### config.mk
export PLATFORM = ihp-sg13g2
export DESIGN_NAME = instr_prefetch_queue
export DESIGN_NICKNAME = d
export VERILOG_FILES = /design/src/rtl/vslc_pkg.sv /design/src/rtl/sync_fifo_showahead.sv /design/src/rtl/instr_prefetch_queue.sv
export SDC_FILE = /design/constraint.sdc
export NUM_CORES = 1
export LEC_CHECK = 0
export BUFFER_PORTS_ARGS = -buffer_cell sg13g2_buf_2
export CORE_MARGIN = 25
export CORE_UTILIZATION = 40
export DETAILED_ROUTE_END_ITERATION = 12
export HOLD_SLACK_MARGIN = 0.02
export PLACE_DENSITY_LB_ADDON = 0.08
export REMOVE_ABC_BUFFERS = 1
export SYNTH_ARGS = -nofsm -noshare
export SYNTH_HDL_FRONTEND = slang
export SYNTH_SLANG_ARGS = --single-unit
### constraint.sdc
create_clock -name clk -period 2.4 [get_ports clk]
set_clock_uncertainty 0.1 [all_clocks]
set_input_delay 0.48 -clock clk [delete_from_list [all_inputs] [get_ports clk]]
set_output_delay 0.48 -clock clk [all_outputs]
set_load 0.005 [all_outputs]
### src/rtl/vslc_pkg.sv
// Shared constants for the EEPROM-fed stack machine: header layout,
// prefetch-queue state encodings and the reader's SPI opcode.
package vslc_pkg;

    localparam int HEADER_BYTES = 4;
    localparam int PROG_W       = 10;

    localparam logic [2:0] ST_HDR0  = 3'd0;
    localparam logic [2:0] ST_HDR1  = 3'd1;
    localparam logic [2:0] ST_HDR2  = 3'd2;
    localparam logic [2:0] ST_HDR3  = 3'd3;
    localparam logic [2:0] ST_RUN   = 3'd4;
    localparam logic [2:0] ST_DRAIN = 3'd5;
    localparam logic [2:0] ST_HALT  = 3'd6;

    localparam logic [7:0] EEPROM_READ_INSTR = 8'h03;

endpackage

### src/rtl/sync_fifo_showahead.sv
// Show-ahead synchronous FIFO: dout always presents the head entry.
// A push while full is only taken when a pop frees a slot in the same
// cycle; a pop while empty is ignored, so there is no write-through bypass.
module sync_fifo_showahead #(
    parameter int DEPTH = 4,
    parameter int WIDTH = 8
) (
    input  logic                     clk,
    input  logic                     rst,
    input  logic                     push,
    input  logic                     pop,
    input  logic [WIDTH-1:0]         din,
    output logic [WIDTH-1:0]         dout,
    output logic                     empty,
    output logic                     full,
    output logic [$clog2(DEPTH):0]   level
);

    localparam int AW = $clog2(DEPTH);

    logic [WIDTH-1:0] mem_q [DEPTH];
    logic [AW-1:0]    rptr_q, wptr_q;
    logic [AW:0]      cnt_q;
    logic             do_push, do_pop;

    assign empty   = (cnt_q == '0);
    assign full    = (cnt_q == (AW+1)'(DEPTH));
    assign do_push = push && (!full || pop);
    assign do_pop  = pop && !empty;
    assign dout    = mem_q[rptr_q];
    assign level   = cnt_q;

    // Storage array; contents are don't-care until written, so no reset.
    always_ff @(posedge clk) begin
        if (do_push) mem_q[wptr_q] <= din;
    end

    // Pointers wrap naturally since DEPTH is a power of two.
    always_ff @(posedge clk) begin
        if (rst) begin
            rptr_q <= '0;
            wptr_q <= '0;
            cnt_q  <= '0;
        end else begin
            if (do_push) wptr_q <= wptr_q + AW'(1);
            if (do_pop)  rptr_q <= rptr_q + AW'(1);
            case ({do_push, do_pop})
                2'b10:   cnt_q <= cnt_q + (AW+1)'(1);
                2'b01:   cnt_q <= cnt_q - (AW+1)'(1);
                default: cnt_q <= cnt_q;
            endcase
        end
    end

endmodule

### src/rtl/instr_prefetch_queue.sv
// Instruction prefetch queue between the SPI EEPROM reader and the
// executor. Parses the 4-byte start/end header, queues in-window bytes,
// and on end-of-program waits for the queue to drain before asking the
// reader to restart at start_addr.
module instr_prefetch_queue #(
    parameter int DEPTH  = 4,
    parameter int PROG_W = vslc_pkg::PROG_W,
    parameter int ADDR_W = 16
) (
    input  logic                   clk,
    input  logic                   rst,
    input  logic                   byte_valid,
    input  logic [7:0]             byte_data,
    input  logic [ADDR_W-1:0]      byte_addr,
    output logic                   instr_valid,
    output logic [7:0]             instr_data,
    input  logic                   instr_ready,
    output logic                   restart_o,
    output logic                   scan_done,
    output logic [PROG_W-1:0]      start_addr,
    output logic [PROG_W-1:0]      end_addr,
    output logic                   header_err,
    output logic                   overflow,
    output logic [$clog2(DEPTH):0] level
);

    import vslc_pkg::*;

    localparam int HI_W = PROG_W - 8;

    logic [2:0]        state_q, state_d;
    logic [PROG_W-1:0] start_q, start_d;
    logic [PROG_W-1:0] end_q, end_d;
    logic              herr_q, herr_d;
    logic              ovf_q, ovf_d;

    logic              fifo_push, fifo_pop, fifo_empty, fifo_full;
    logic [ADDR_W-1:0] start_ext, end_ext;
    logic [PROG_W-1:0] end_new;
    logic              free_run, in_win, end_hit;

    assign start_ext = ADDR_W'(start_q);
    assign end_ext   = ADDR_W'(end_q);
    assign free_run  = (end_q == '0);
    // end value as it will be once the HDR3 byte is captured
    assign end_new   = {end_q[PROG_W-1:8], byte_data};

    assign in_win  = byte_valid
                  && (byte_addr >= ADDR_W'(HEADER_BYTES))
                  && (byte_addr >= start_ext)
                  && (free_run || (byte_addr <= end_ext));
    assign end_hit = in_win && !free_run && (byte_addr == end_ext);

    assign fifo_push = (state_q == ST_RUN) && in_win;
    assign fifo_pop  = instr_ready && !fifo_empty;

    // Restart fires in the first DRAIN cycle that sees an empty queue;
    // the FSM leaves DRAIN on the same edge, so this is a one-cycle pulse.
    assign restart_o = (state_q == ST_DRAIN) && fifo_empty;
    assign scan_done = restart_o;

    assign instr_valid = !fifo_empty;
    assign start_addr  = start_q;
    assign end_addr    = end_q;
    assign header_err  = herr_q;
    assign overflow    = ovf_q;

    // Header parse, window tracking and end-of-program sequencing.
    always_comb begin
        state_d = state_q;
        start_d = start_q;
        end_d   = end_q;
        herr_d  = herr_q;
        ovf_d   = ovf_q | (fifo_push & fifo_full & ~fifo_pop);
        case (state_q)
            ST_HDR0: if (byte_valid && byte_addr == ADDR_W'(0)) begin
                start_d[PROG_W-1:8] = byte_data[HI_W-1:0];
                state_d             = ST_HDR1;
            end
            ST_HDR1: if (byte_valid && byte_addr == ADDR_W'(1)) begin
                start_d[7:0] = byte_data;
                state_d      = ST_HDR2;
            end
            ST_HDR2: if (byte_valid && byte_addr == ADDR_W'(2)) begin
                end_d[PROG_W-1:8] = byte_data[HI_W-1:0];
                state_d           = ST_HDR3;
            end
            ST_HDR3: if (byte_valid && byte_addr == ADDR_W'(3)) begin
                end_d[7:0] = byte_data;
                if (end_new != '0 && end_new < start_q) begin
                    herr_d  = 1'b1;
                    state_d = ST_HALT;
                end else begin
                    state_d = ST_RUN;
                end
            end
            ST_RUN:   if (end_hit)    state_d = ST_DRAIN;
            ST_DRAIN: if (fifo_empty) state_d = ST_RUN;
            default:  state_d = state_q;
        endcase
    end

    // Control registers; reset restarts the header parse and clears flags.
    always_ff @(posedge clk) begin
        if (rst) begin
            state_q <= ST_HDR0;
            start_q <= '0;
            end_q   <= '0;
            herr_q  <= 1'b0;
            ovf_q   <= 1'b0;
        end else begin
            state_q <= state_d;
            start_q <= start_d;
            end_q   <= end_d;
            herr_q  <= herr_d;
            ovf_q   <= ovf_d;
        end
    end

    sync_fifo_showahead #(
        .DEPTH (DEPTH),
        .WIDTH (8)
    ) u_fifo (
        .clk   (clk),
        .rst   (rst),
        .push  (fifo_push),
        .pop   (fifo_pop),
        .din   (byte_data),
        .dout  (instr_data),
        .empty (fifo_empty),
        .full  (fifo_full),
        .level (level)
    );

endmodule

==> metrics.txt, run 1 <==
status finished, violations left; violated checks fanout limit; FF-to-FF End u_fifo.mem_q[1][4]; CTS Hold Bufs 0; Synth Instances roughly 420; CTS sink cnt between 60 and 70; Port Buf Inserts 63; Clock Path Buffers 2; multiplexer share of the synthesized area 0.151; Post-route DRC 0; Max H-tree Level 4; post-route ant nets 0; Mapped Area between 7000 and 8000 um2; overall power between 2 and 3 mW; Worst-Margin Slew roughly 0.44 ns; gpl congestion roughly 0.50; Critical Path RT 2.51 ns; Startpoint Class register; share of cells above drive strength 1 0.156; via count approximately 3200; register area share after synthesis 0.449; Tcrit/Tclk final 0.853; arrival time worst endpoint 2.16 ns; Max Freq ~0.49 GHz; reg2reg setup slack 0.35 ns; hold path cells 2; width of the die between 150 and 200 um; Hold Path Class register to register; IO Pins 64; CP Class register to register; Hold Path Origin overflow; wire per inst between 20 and 30 um; Final setup viols 0; max_slew headroom 0.826; CP max-delay cell or3_1; Static Leak around 610 nW; post-CTS setup buffer count 0; CTS clk-pin slew, worst paths about 0.040 ns; Root Buffer buf_4; gr ovfl total 0; Critical Path End Type register; Synth cell types 33; max-fanout violation count 1; Ys Warns 1; via-per-instance ratio about 5.7; Seq cells post-synth 66; Slew Limit Fails 0; top cell family by delay on the critical path simple AND/OR/NAND/NOR gates; VDD IR max between 10000 and 15000 uV; n_diodes 0; crit path cell chain xnor2_1 > nand3_1 > nor4_2 > nand2_1 > and2_1 > a21oi_2 > nand2b_1 > or3_1 > mux2_1; Max stage delay on crit path roughly 0.32 ns; Syn Area/Cell around 17 um2; Max Cap Viol 0; Die Height around 180 um; Initial DRT Pass Iterations 4; CTS Buf Count 17; Die Area 33900 um2; Compound-Gate Fraction of Synth Area 0.0854; Layout area overhead 17.4%; critical path peak fanout 8; total track usage 0.0619; CTS tree done; vias in the first global route around 3400; cell area power density just under 300 nW/um2; final wirelength roughly 15000 um; # rows 35; Starting Density 0.408; crit path time final ~2.0 ns; RSZ-0062 raised after global routing false; first-pass GRT wire length about 23000 um; filler instances approximately 1100; DRT iter0 DRCs about 230; nets roughly 580; sink of the worst hold path overflow; worst-case reg-to-reg path depth 9; Fin Setup TNS 0 ns; TAP cells 0; core area 17700 um2; simple-gate portion of the synthesized area 0.221; Final HPWL DP approximately 12000 um; largest net degree at the start of global routing 17; FF-to-FF Start end_addr[8]; Buffers & Inverters on Critical Path 0; Clock Latency Late Sink roughly 0.34 ns; post-synthesis xor/xnor area fraction 0.0202; main combinational cell family by area after synthesis simple AND/OR/NAND/NOR gates; Resized Gates After CTS 0; antenna violations before repair 0; endpoints failing hold 0
[flip-flops by register name, indices dropped and copies added (netlist names), named ones only]
name,flops
u_fifo.level,3
u_fifo.rptr_q,2
end_addr,10
state_q,3
start_addr,10
u_fifo.wptr_q,2
header_err,1
overflow,1
u_fifo.mem_q,32
[cells in the final DEF (no fill, tap or decap), drive strengths merged, types with 13 or more instances in the layout]
master	synthesis	final
dfrbpq	66	66
nor2	29	29
buf	38	95
a21oi	25	25
tiehi	1	66
o21ai	20	20
mux2	43	43
inv	27	41
nand2b	21	21
nand2	33	33
nand3	13	13
[layout make-up]
| class | count | area, um2 | area share |
|---|---|---|---|
| clock inverter | 14 | 76.2 | 0.00901 |
| tie | 66 | 479 | 0.0567 |
| multi-input combinational | 291 | 3440 | 0.407 |
| clock buffer | 17 | 392 | 0.0464 |
| sequential | 66 | 3230 | 0.382 |
| inverter | 27 | 147 | 0.0174 |
| timing repair buffer | 78 | 689 | 0.0816 |
[where the power goes]
group	switching [mW]	total, mW	internal [mW]
sequential	0.00806	1.52	1.51
clock	0.345	0.865	0.520
combinational	0.0637	0.113	0.0495
[logic make-up after synthesis]
kind of cell | after synthesis
XOR/XNOR | 10
AO/OA/AOI/OAI | 60
other | 1
flip-flops | 66
multiplexers | 51
AND/OR/NAND/NOR | 170
buffers and inverters | 65
[cell usage after synthesis]
cell      number  share of area
a21oi_1       24          0.030
nor3_1         2         0.0025
xor2_1         6          0.012
xnor2_1        4         0.0081
nand4_1        8          0.012
nor4_1         8          0.012
mux2_1        43           0.11
buf_2          3         0.0038
buf_4          9          0.018
nand3b_1       3         0.0053
buf_8          2         0.0065
and2_1        12          0.015
nor4_2         4          0.012
and4_1         2         0.0040
a22oi_1        3         0.0045
a221oi_1       9          0.018
a21o_1         3         0.0053
nand2b_1      21          0.026
or4_1          7          0.014
tiehi          1         0.0010
o21ai_1       20          0.025
dfrbpq_1      66           0.45
inv_1         27          0.020
nor2_1        29          0.029
mux4_1         8          0.042
or2_1         11          0.014
buf_1         24          0.024
a21oi_2        1         0.0020
and3_1         2         0.0035
or3_1          4         0.0071
nand3_1       13          0.016
nor2b_1       11          0.014
nand2_1       33          0.033
[routing by layer]
layer / vias to the layer above / global-route usage / wire [um]
Metal1: 1710 / - / -
Metal4: 4 / 0 / 168
Metal5: - / 0 / 25
Metal2: 1444 / 0.148 / 7900
Metal3: 46 / 0.104 / 7100
[worst reg2reg max path, stage delays in order (launching register included)]
cell      delay, ns
dfrbpq_1       0.28
xnor2_1        0.14
nand3_1        0.19
nor4_2         0.28
nand2_1        0.09
and2_1         0.09
a21oi_2        0.09
nand2b_1       0.17
or3_1          0.32
mux2_1         0.19
[stage by stage]
stage / hold WS, ns / area, um2 / instances / util / worst slack, ns
2_1_floorplan: 0.168 / 7300 / 450 / - / 0.0956
3_3_place_gp: 0.179 / 7990 / 528 / 0.452 / 0.124
3_5_place_dp: 0.182 / 7990 / 528 / 0.452 / 0.0708
4_1_cts: 0.193 / 8450 / 559 / 0.479 / 0.353
5_1_grt: 0.195 / 8450 / 559 / 0.479 / 0.207
6_report: 0.188 / 8450 / 559 / 0.479 / 0.352
[how the worst max path moves through the flow]
stage	startpoint	to	slack [ns]	cells after the start
2_1_floorplan	byte_addr[10]	u_fifo.mem_q[2][0]	0.1	9
3_3_place_gp	byte_addr[10]	u_fifo.level[1]	0.12	12
3_5_place_dp	byte_addr[10]	u_fifo.mem_q[1][4]	0.07	10
4_1_cts	end_addr[8]	u_fifo.mem_q[1][4]	0.35	9
5_1_grt	end_addr[8]	u_fifo.mem_q[3][1]	0.21	9
6_report	end_addr[8]	u_fifo.mem_q[1][4]	0.35	9
(Power assumes the default switching activity.)
==> run 2, diff against run 1 <==
--- a/config.mk
+++ b/config.mk
@@ -7,7 +7,7 @@
 export LEC_CHECK = 0
 export BUFFER_PORTS_ARGS = -buffer_cell sg13g2_buf_2
 export CORE_MARGIN = 25
-export CORE_UTILIZATION = 40
+export CORE_UTILIZATION = 35
 export DETAILED_ROUTE_END_ITERATION = 12
 export HOLD_SLACK_MARGIN = 0.02
 export PLACE_DENSITY_LB_ADDON = 0.08
==> metrics.txt, run 2 (same netlist as run 1, synthesis figures left out) <==
cell area power density between 300 and 400 nW/um2; Max stage delay on crit path 0.33 ns; endpoints failing hold 0; critical path peak fanout 8; Final setup viols 0; FF-to-FF Start end_addr[8]; Worst-Margin Slew between 0.4 and 0.5 ns; Fin Setup TNS 0 ns; CTS clk-pin slew, worst paths ~0.030 ns; antenna violations before repair 0; first-pass GRT wire length 23400 um; FF-to-FF End u_fifo.mem_q[0][1]; # rows 37; Critical Path End Type register; Layout area overhead 22.5%; final non-filler cell total 560; Reg with most FFs u_fifo.mem_q; Post-route DRC 0; via-per-instance ratio about 5.7; overall power 3.07 mW; Initial DRT Pass Iterations 6; most frequent cells in the layout dfrbpq_1 (66), tiehi (66), buf_2 (63); CTS Hold Bufs 0; max reg flops 32; Slew Limit Fails 0; Die Area around 37000 um2; max_slew headroom 0.834; via count 3175; Max Cap Viol 0; nets about 580; Final HPWL DP 12100 um; arrival time worst endpoint between 2 and 2.5 ns; total track usage 0.0574; n_diodes 0; post-route ant nets 0; core area between 15000 and 20000 um2; Critical Path RT around 2.5 ns; worst-case reg-to-reg path depth 9; Buffers & Inverters on Critical Path 1; share of cells above drive strength 1 0.155; CTS Buf Count 17; max-fanout violation count 1; CTS tree done; final wirelength 15500 um; Max H-tree Level 4; Starting Density 0.361; reg2reg setup slack roughly 0.38 ns; IO Pins 64; RSZ-0062 raised after global routing false; vias in the first global route approximately 3400; CP max-delay cell or3_1; Root Buffer buf_8; VDD IR max between 3000 and 4000 uV; violated checks fanout limit; top cell family by delay on the critical path simple AND/OR/NAND/NOR gates; Clock Path Buffers 2; Clock Latency Late Sink a little under 0.3 ns; Hold Path Class register to register; Hold Path Origin overflow; Startpoint Class input port; DRT iter0 DRCs 100; largest net degree at the start of global routing 17; Post-Place Cells between 500 and 600; wire per inst between 20 and 30 um; CP Class input port to register; Die Height slightly below 200 um; gpl congestion 0.518; status finished, violations left; TAP cells 0; Max Freq around 0.49 GHz; Static Leak ~740 nW; Tcrit/Tclk final 0.842; crit path cell chain buf_2 > or4_1 > or2_1 > nor4_2 > nand2_1 > and2_1 > a21oi_2 > nand2b_1 > or3_1 > mux2_1; gr ovfl total 0; Port Buf Inserts 63; Resized Gates After CTS 0; hold path cells 2; filler instances ~1200; CTS sink cnt 66; Finished Core Util 0.443; sink of the worst hold path overflow; post-CTS setup buffer count 0; width of the die approximately 190 um; crit path time final just over 2 ns
[run 2: cell count changes in the layout (fill, tap and decap cells not counted), sizes merged]
cell	change
buf	+1
[run 2: metal layers]
layer	vias to the layer above	track usage	wire, um	part of all wire
Metal2	1397	0.131	7960	0.51
Metal3	48	0.101	7370	0.48
Metal4	13	0	105	0.0068
Metal5	-	0	62	0.0040
Metal1	1717	-	-	-
[run 2: power by group]
part / internal (mW) / total, mW / switching, mW
Sequential: 1.52 / 1.53 / 0.00776
Combinational: 0.0496 / 0.114 / 0.0642
Clock: 1.01 / 1.43 / 0.419
[run 2: worst max-delay path by stage]
stage | startpoint | end | slack [ns] | cells after the start
global placement | byte_addr[1] | u_fifo.level[1] | 0.08 | 12
global route | end_addr[8] | u_fifo.mem_q[0][2] | 0.22 | 9
CTS | end_addr[8] | u_fifo.mem_q[1][0] | 0.36 | 9
floorplan | byte_addr[10] | u_fifo.mem_q[2][0] | 0.1 | 9
finish | byte_addr[10] | u_fifo.mem_q[0][1] | 0.38 | 10
detailed placement | byte_addr[1] | u_fifo.mem_q[0][4] | 0.06 | 10
[run 2: final cells by class]
type                    instances  area (um2)  area share
multi-input cells             291        3440       0.389
tie cells                      66         479      0.0543
clock buffers                  17         749      0.0849
inverters                      27         147      0.0167
repair buffers                 79         702      0.0796
clock inverters                14        76.2     0.00864
flip-flops and latches         66        3230       0.366
[run 2: worst register-to-register path, stage delays in order (launching register included)]
cell and delay (ns):
dfrbpq_1 0.28, xnor2_1 0.14, nand3_1 0.16, nor4_2 0.27, nand2_1 0.09, and2_1 0.09, a21oi_2 0.10, nand2b_1 0.18
or3_1 0.33, mux2_1 0.18
[run 2: stage by stage]
step           hold slack, ns  worst slack [ns]  cell area, um2
2_1_floorplan           0.168            0.0956            7300
3_3_place_gp            0.175            0.0780            8000
6_report                0.183             0.378            8820
5_1_grt                 0.205             0.223            8820
4_1_cts                 0.188             0.358            8820
3_5_place_dp            0.180            0.0613            8000
==> run 3, diff against run 2 <==
--- a/config.mk
+++ b/config.mk
@@ -5,6 +5,7 @@
 export SDC_FILE = /design/constraint.sdc
 export NUM_CORES = 1
 export LEC_CHECK = 0
+export ABC_AREA = 1
 export BUFFER_PORTS_ARGS = -buffer_cell sg13g2_buf_2
 export CORE_MARGIN = 25
 export CORE_UTILIZATION = 35
==> constraint.sdc (replaced) <==
create_clock -name clk -period 1.9 [get_ports clk]
set_clock_uncertainty 0.1 [all_clocks]
set_input_delay 0.38 -clock clk [delete_from_list [all_inputs] [get_ports clk]]
set_output_delay 0.38 -clock clk [all_outputs]
set_load 0.005 [all_outputs]
==> metrics.txt, run 3 <==
Post-synth top cells nand2_1 (79), dfrbpq_1 (66), nor2_1 (51); width of the die slightly below 200 um; post-route ant nets 0; CP max-delay cell nand3_1; IO Pins 64; Max H-tree Level 4; arrival time worst endpoint around 1.9 ns; cell area power density 434 nW/um2; filler instances 1220; CP Class input port to register; Hold Path Class input port to register; CTS clk-pin slew, worst paths 0.03 ns; Clock Latency Late Sink a little under 0.3 ns; critical path peak fanout 3; Worst path most repeated cell nand2_1; CTS Buf Count 17; Root Buffer buf_8; Max stage delay on crit path ~0.12 ns; violated checks fanout limit; most frequent cells in the layout nand2_1 (76), tiehi (66), buf_2 (66); n_diodes 0; Worst-Margin Slew 0.315 ns; crit path time final around 1.8 ns; VDD IR max 7620 uV; Metal4 routed WL 506 um; largest net degree at the start of global routing 17; Critical Path RT 1.96 ns; Initial DRT Pass Iterations 4; Post-route DRC 0; CTS Hold Bufs 0; top cells by area, synth dfrbpq_1 (46%), nand2_1 (8.1%), mux2_1 (7.2%); CTS sink cnt 66; final wirelength roughly 17000 um; share of cells above drive strength 1 0.202; Reg with most FFs u_fifo.mem_q; Layout area overhead 32.0%; Max Freq between 0.5 and 0.6 GHz; most common cell after layout, fill and taps aside nand2_1; status finished, violations left; max reg flops 32; Ys Warns 1; max-fanout violation count 1; DRT iter0 DRCs roughly 150; Metal3 wire length 7440 um; via count ~3600; Slew Limit Fails 0; max_slew headroom 0.874; final hold slack 0.147 ns; Main synth FF type dfrbpq_1; post-synth top area share 0.458; Clock Path Buffers 2; Final setup viols 0; total track usage 0.0624; Final HPWL DP ~13000 um; Tcrit/Tclk final 0.938; Synth Instances roughly 480; gpl congestion 0.526; first-pass GRT wire length ~26000 um; endpoints failing hold 0; Static Leak about 700 nW; Metal2 WL about 8600 um; Synth area leader dfrbpq_1; Critical Path End Type register; TAP cells 0; Starting Density 0.357; Syn Area/Cell about 15 um2; nets 705; Mapped Area between 7000 and 8000 um2; core area about 20000 um2; Startpoint Class input port; top cell family by delay on the critical path simple AND/OR/NAND/NOR gates; Die Area 36900 um2; Port Buf Inserts 63; # rows 37; Buffers & Inverters on Critical Path 5; Synth cell types 30; register area share after synthesis 0.458; vias in the first global route 3722; Seq cells post-synth 66; wire per inst 24.0 um; gr ovfl total 0; via-per-instance ratio around 5.2; crit path cell chain buf_2 > buf_1 > xnor2_1 > nand3_1 > nor2b_2 > nand2_1 > nand2_1 > nand2_1 > nand2_2 > buf_1 > a21oi_1 > nand3_1 > buf_1 > buf_1 > nand3_1 > nand2_1 > nand2_1 > nand2b_1 > nor2b_1; Finished Core Util 0.471; CTS tree done; Max Cap Viol 0; count leader, synth nand2_1; antenna violations before repair 0; Die Height approximately 190 um
run 3: changes by cell type after synthesis, sizes merged, moves of 12 or more:
cell | previous run | this run
inv | 27 | 54
o21ai | 20 | 32
nor2 | 29 | 58
a22oi | 3 | 15
nor3 | 2 | 18
a21oi | 25 | 45
mux2 | 43 | 28
nand2b | 21 | 9
nand2 | 33 | 91
run 3: worst paths after layout:
kind,from,end,slack (ns),cells past startpoint
setup / recovery,byte_addr[7],u_fifo.level[2],0.12,19
hold reg to reg,u_fifo.mem_q[1][1],u_fifo.mem_q[1][1],0.19,2
hold / removal,rst,u_fifo.rptr_q[0],0.15,2
setup reg to reg,end_addr[6],u_fifo.level[2],0.13,17
run 3: worst reg2reg max path, stage by stage (launching register included):
cell	delay [ns]
dfrbpq_1	0.24
xnor2_1	0.12
nand3_1	0.12
nor2b_2	0.11
nand2_1	0.08
nand2_1	0.05
nand2_1	0.06
nand2_2	0.04
buf_1	0.07
a21oi_1	0.08
nand3_1	0.08
buf_1	0.09
buf_1	0.07
nand3_1	0.07
nand2_1	0.07
nand2_1	0.05
nand2b_1	0.04
nor2b_1	0.09
run 3: layout make-up:
| type | instances | area (um2) | area share |
|---|---|---|---|
| multi-input cells | 336 | 3270 | 0.351 |
| flip-flops and latches | 66 | 3250 | 0.348 |
| repair buffers | 136 | 1200 | 0.129 |
| clock buffers | 17 | 749 | 0.0803 |
| tie cells | 66 | 479 | 0.0514 |
| inverters | 54 | 307 | 0.0329 |
| clock inverters | 14 | 76.2 | 0.00817 |
run 3: report_power, final:
group          switching [mW]  internal [mW]
logic                   0.183          0.110
registers              0.0128           1.93
clock network           0.540           1.28
run 3: stage by stage:
step                      instance area, um2  setup WS (ns)  setup TNS, ns  instances  total power [mW]
final                                   9330          0.119              0        689              4.05
after detailed placement                8360         -0.119          -3.84        644              2.25
after CTS                               9190         0.0749              0        675              4.08
after floorplan                         7270        -0.0848         -0.556        522              2.12
after global placement                  8360         -0.101          -2.55        644              2.24
after global routing                    9330        -0.0247        -0.0870        689              4.19
run 3: cell families after synthesis:
kind of cell | Yosys count | share of synthesized area
AO/OA/AOI/OAI | 92 | 0.123
XOR/XNOR | 6 | 0.0123
buffers and inverters | 81 | 0.0809
flip-flops | 66 | 0.458
multiplexers | 28 | 0.0719
other | 1 | 0.00103
AND/OR/NAND/NOR | 210 | 0.253
run 3: layer usage:
metal | part of all wire | GRT usage
Metal2 | 0.52 | 0.155
Metal4 | 0.031 | 0.000976
Metal5 | 0 | 0
Metal3 | 0.45 | 0.100
run 3: repair_timing:
| action | 4_1_cts | 5_1_grt |
|---|---|---|
| gates resized for setup | 0 | 12 |
| setup buffers | 0 | 14 |
| setup endpoints to repair | 0 | 40 |
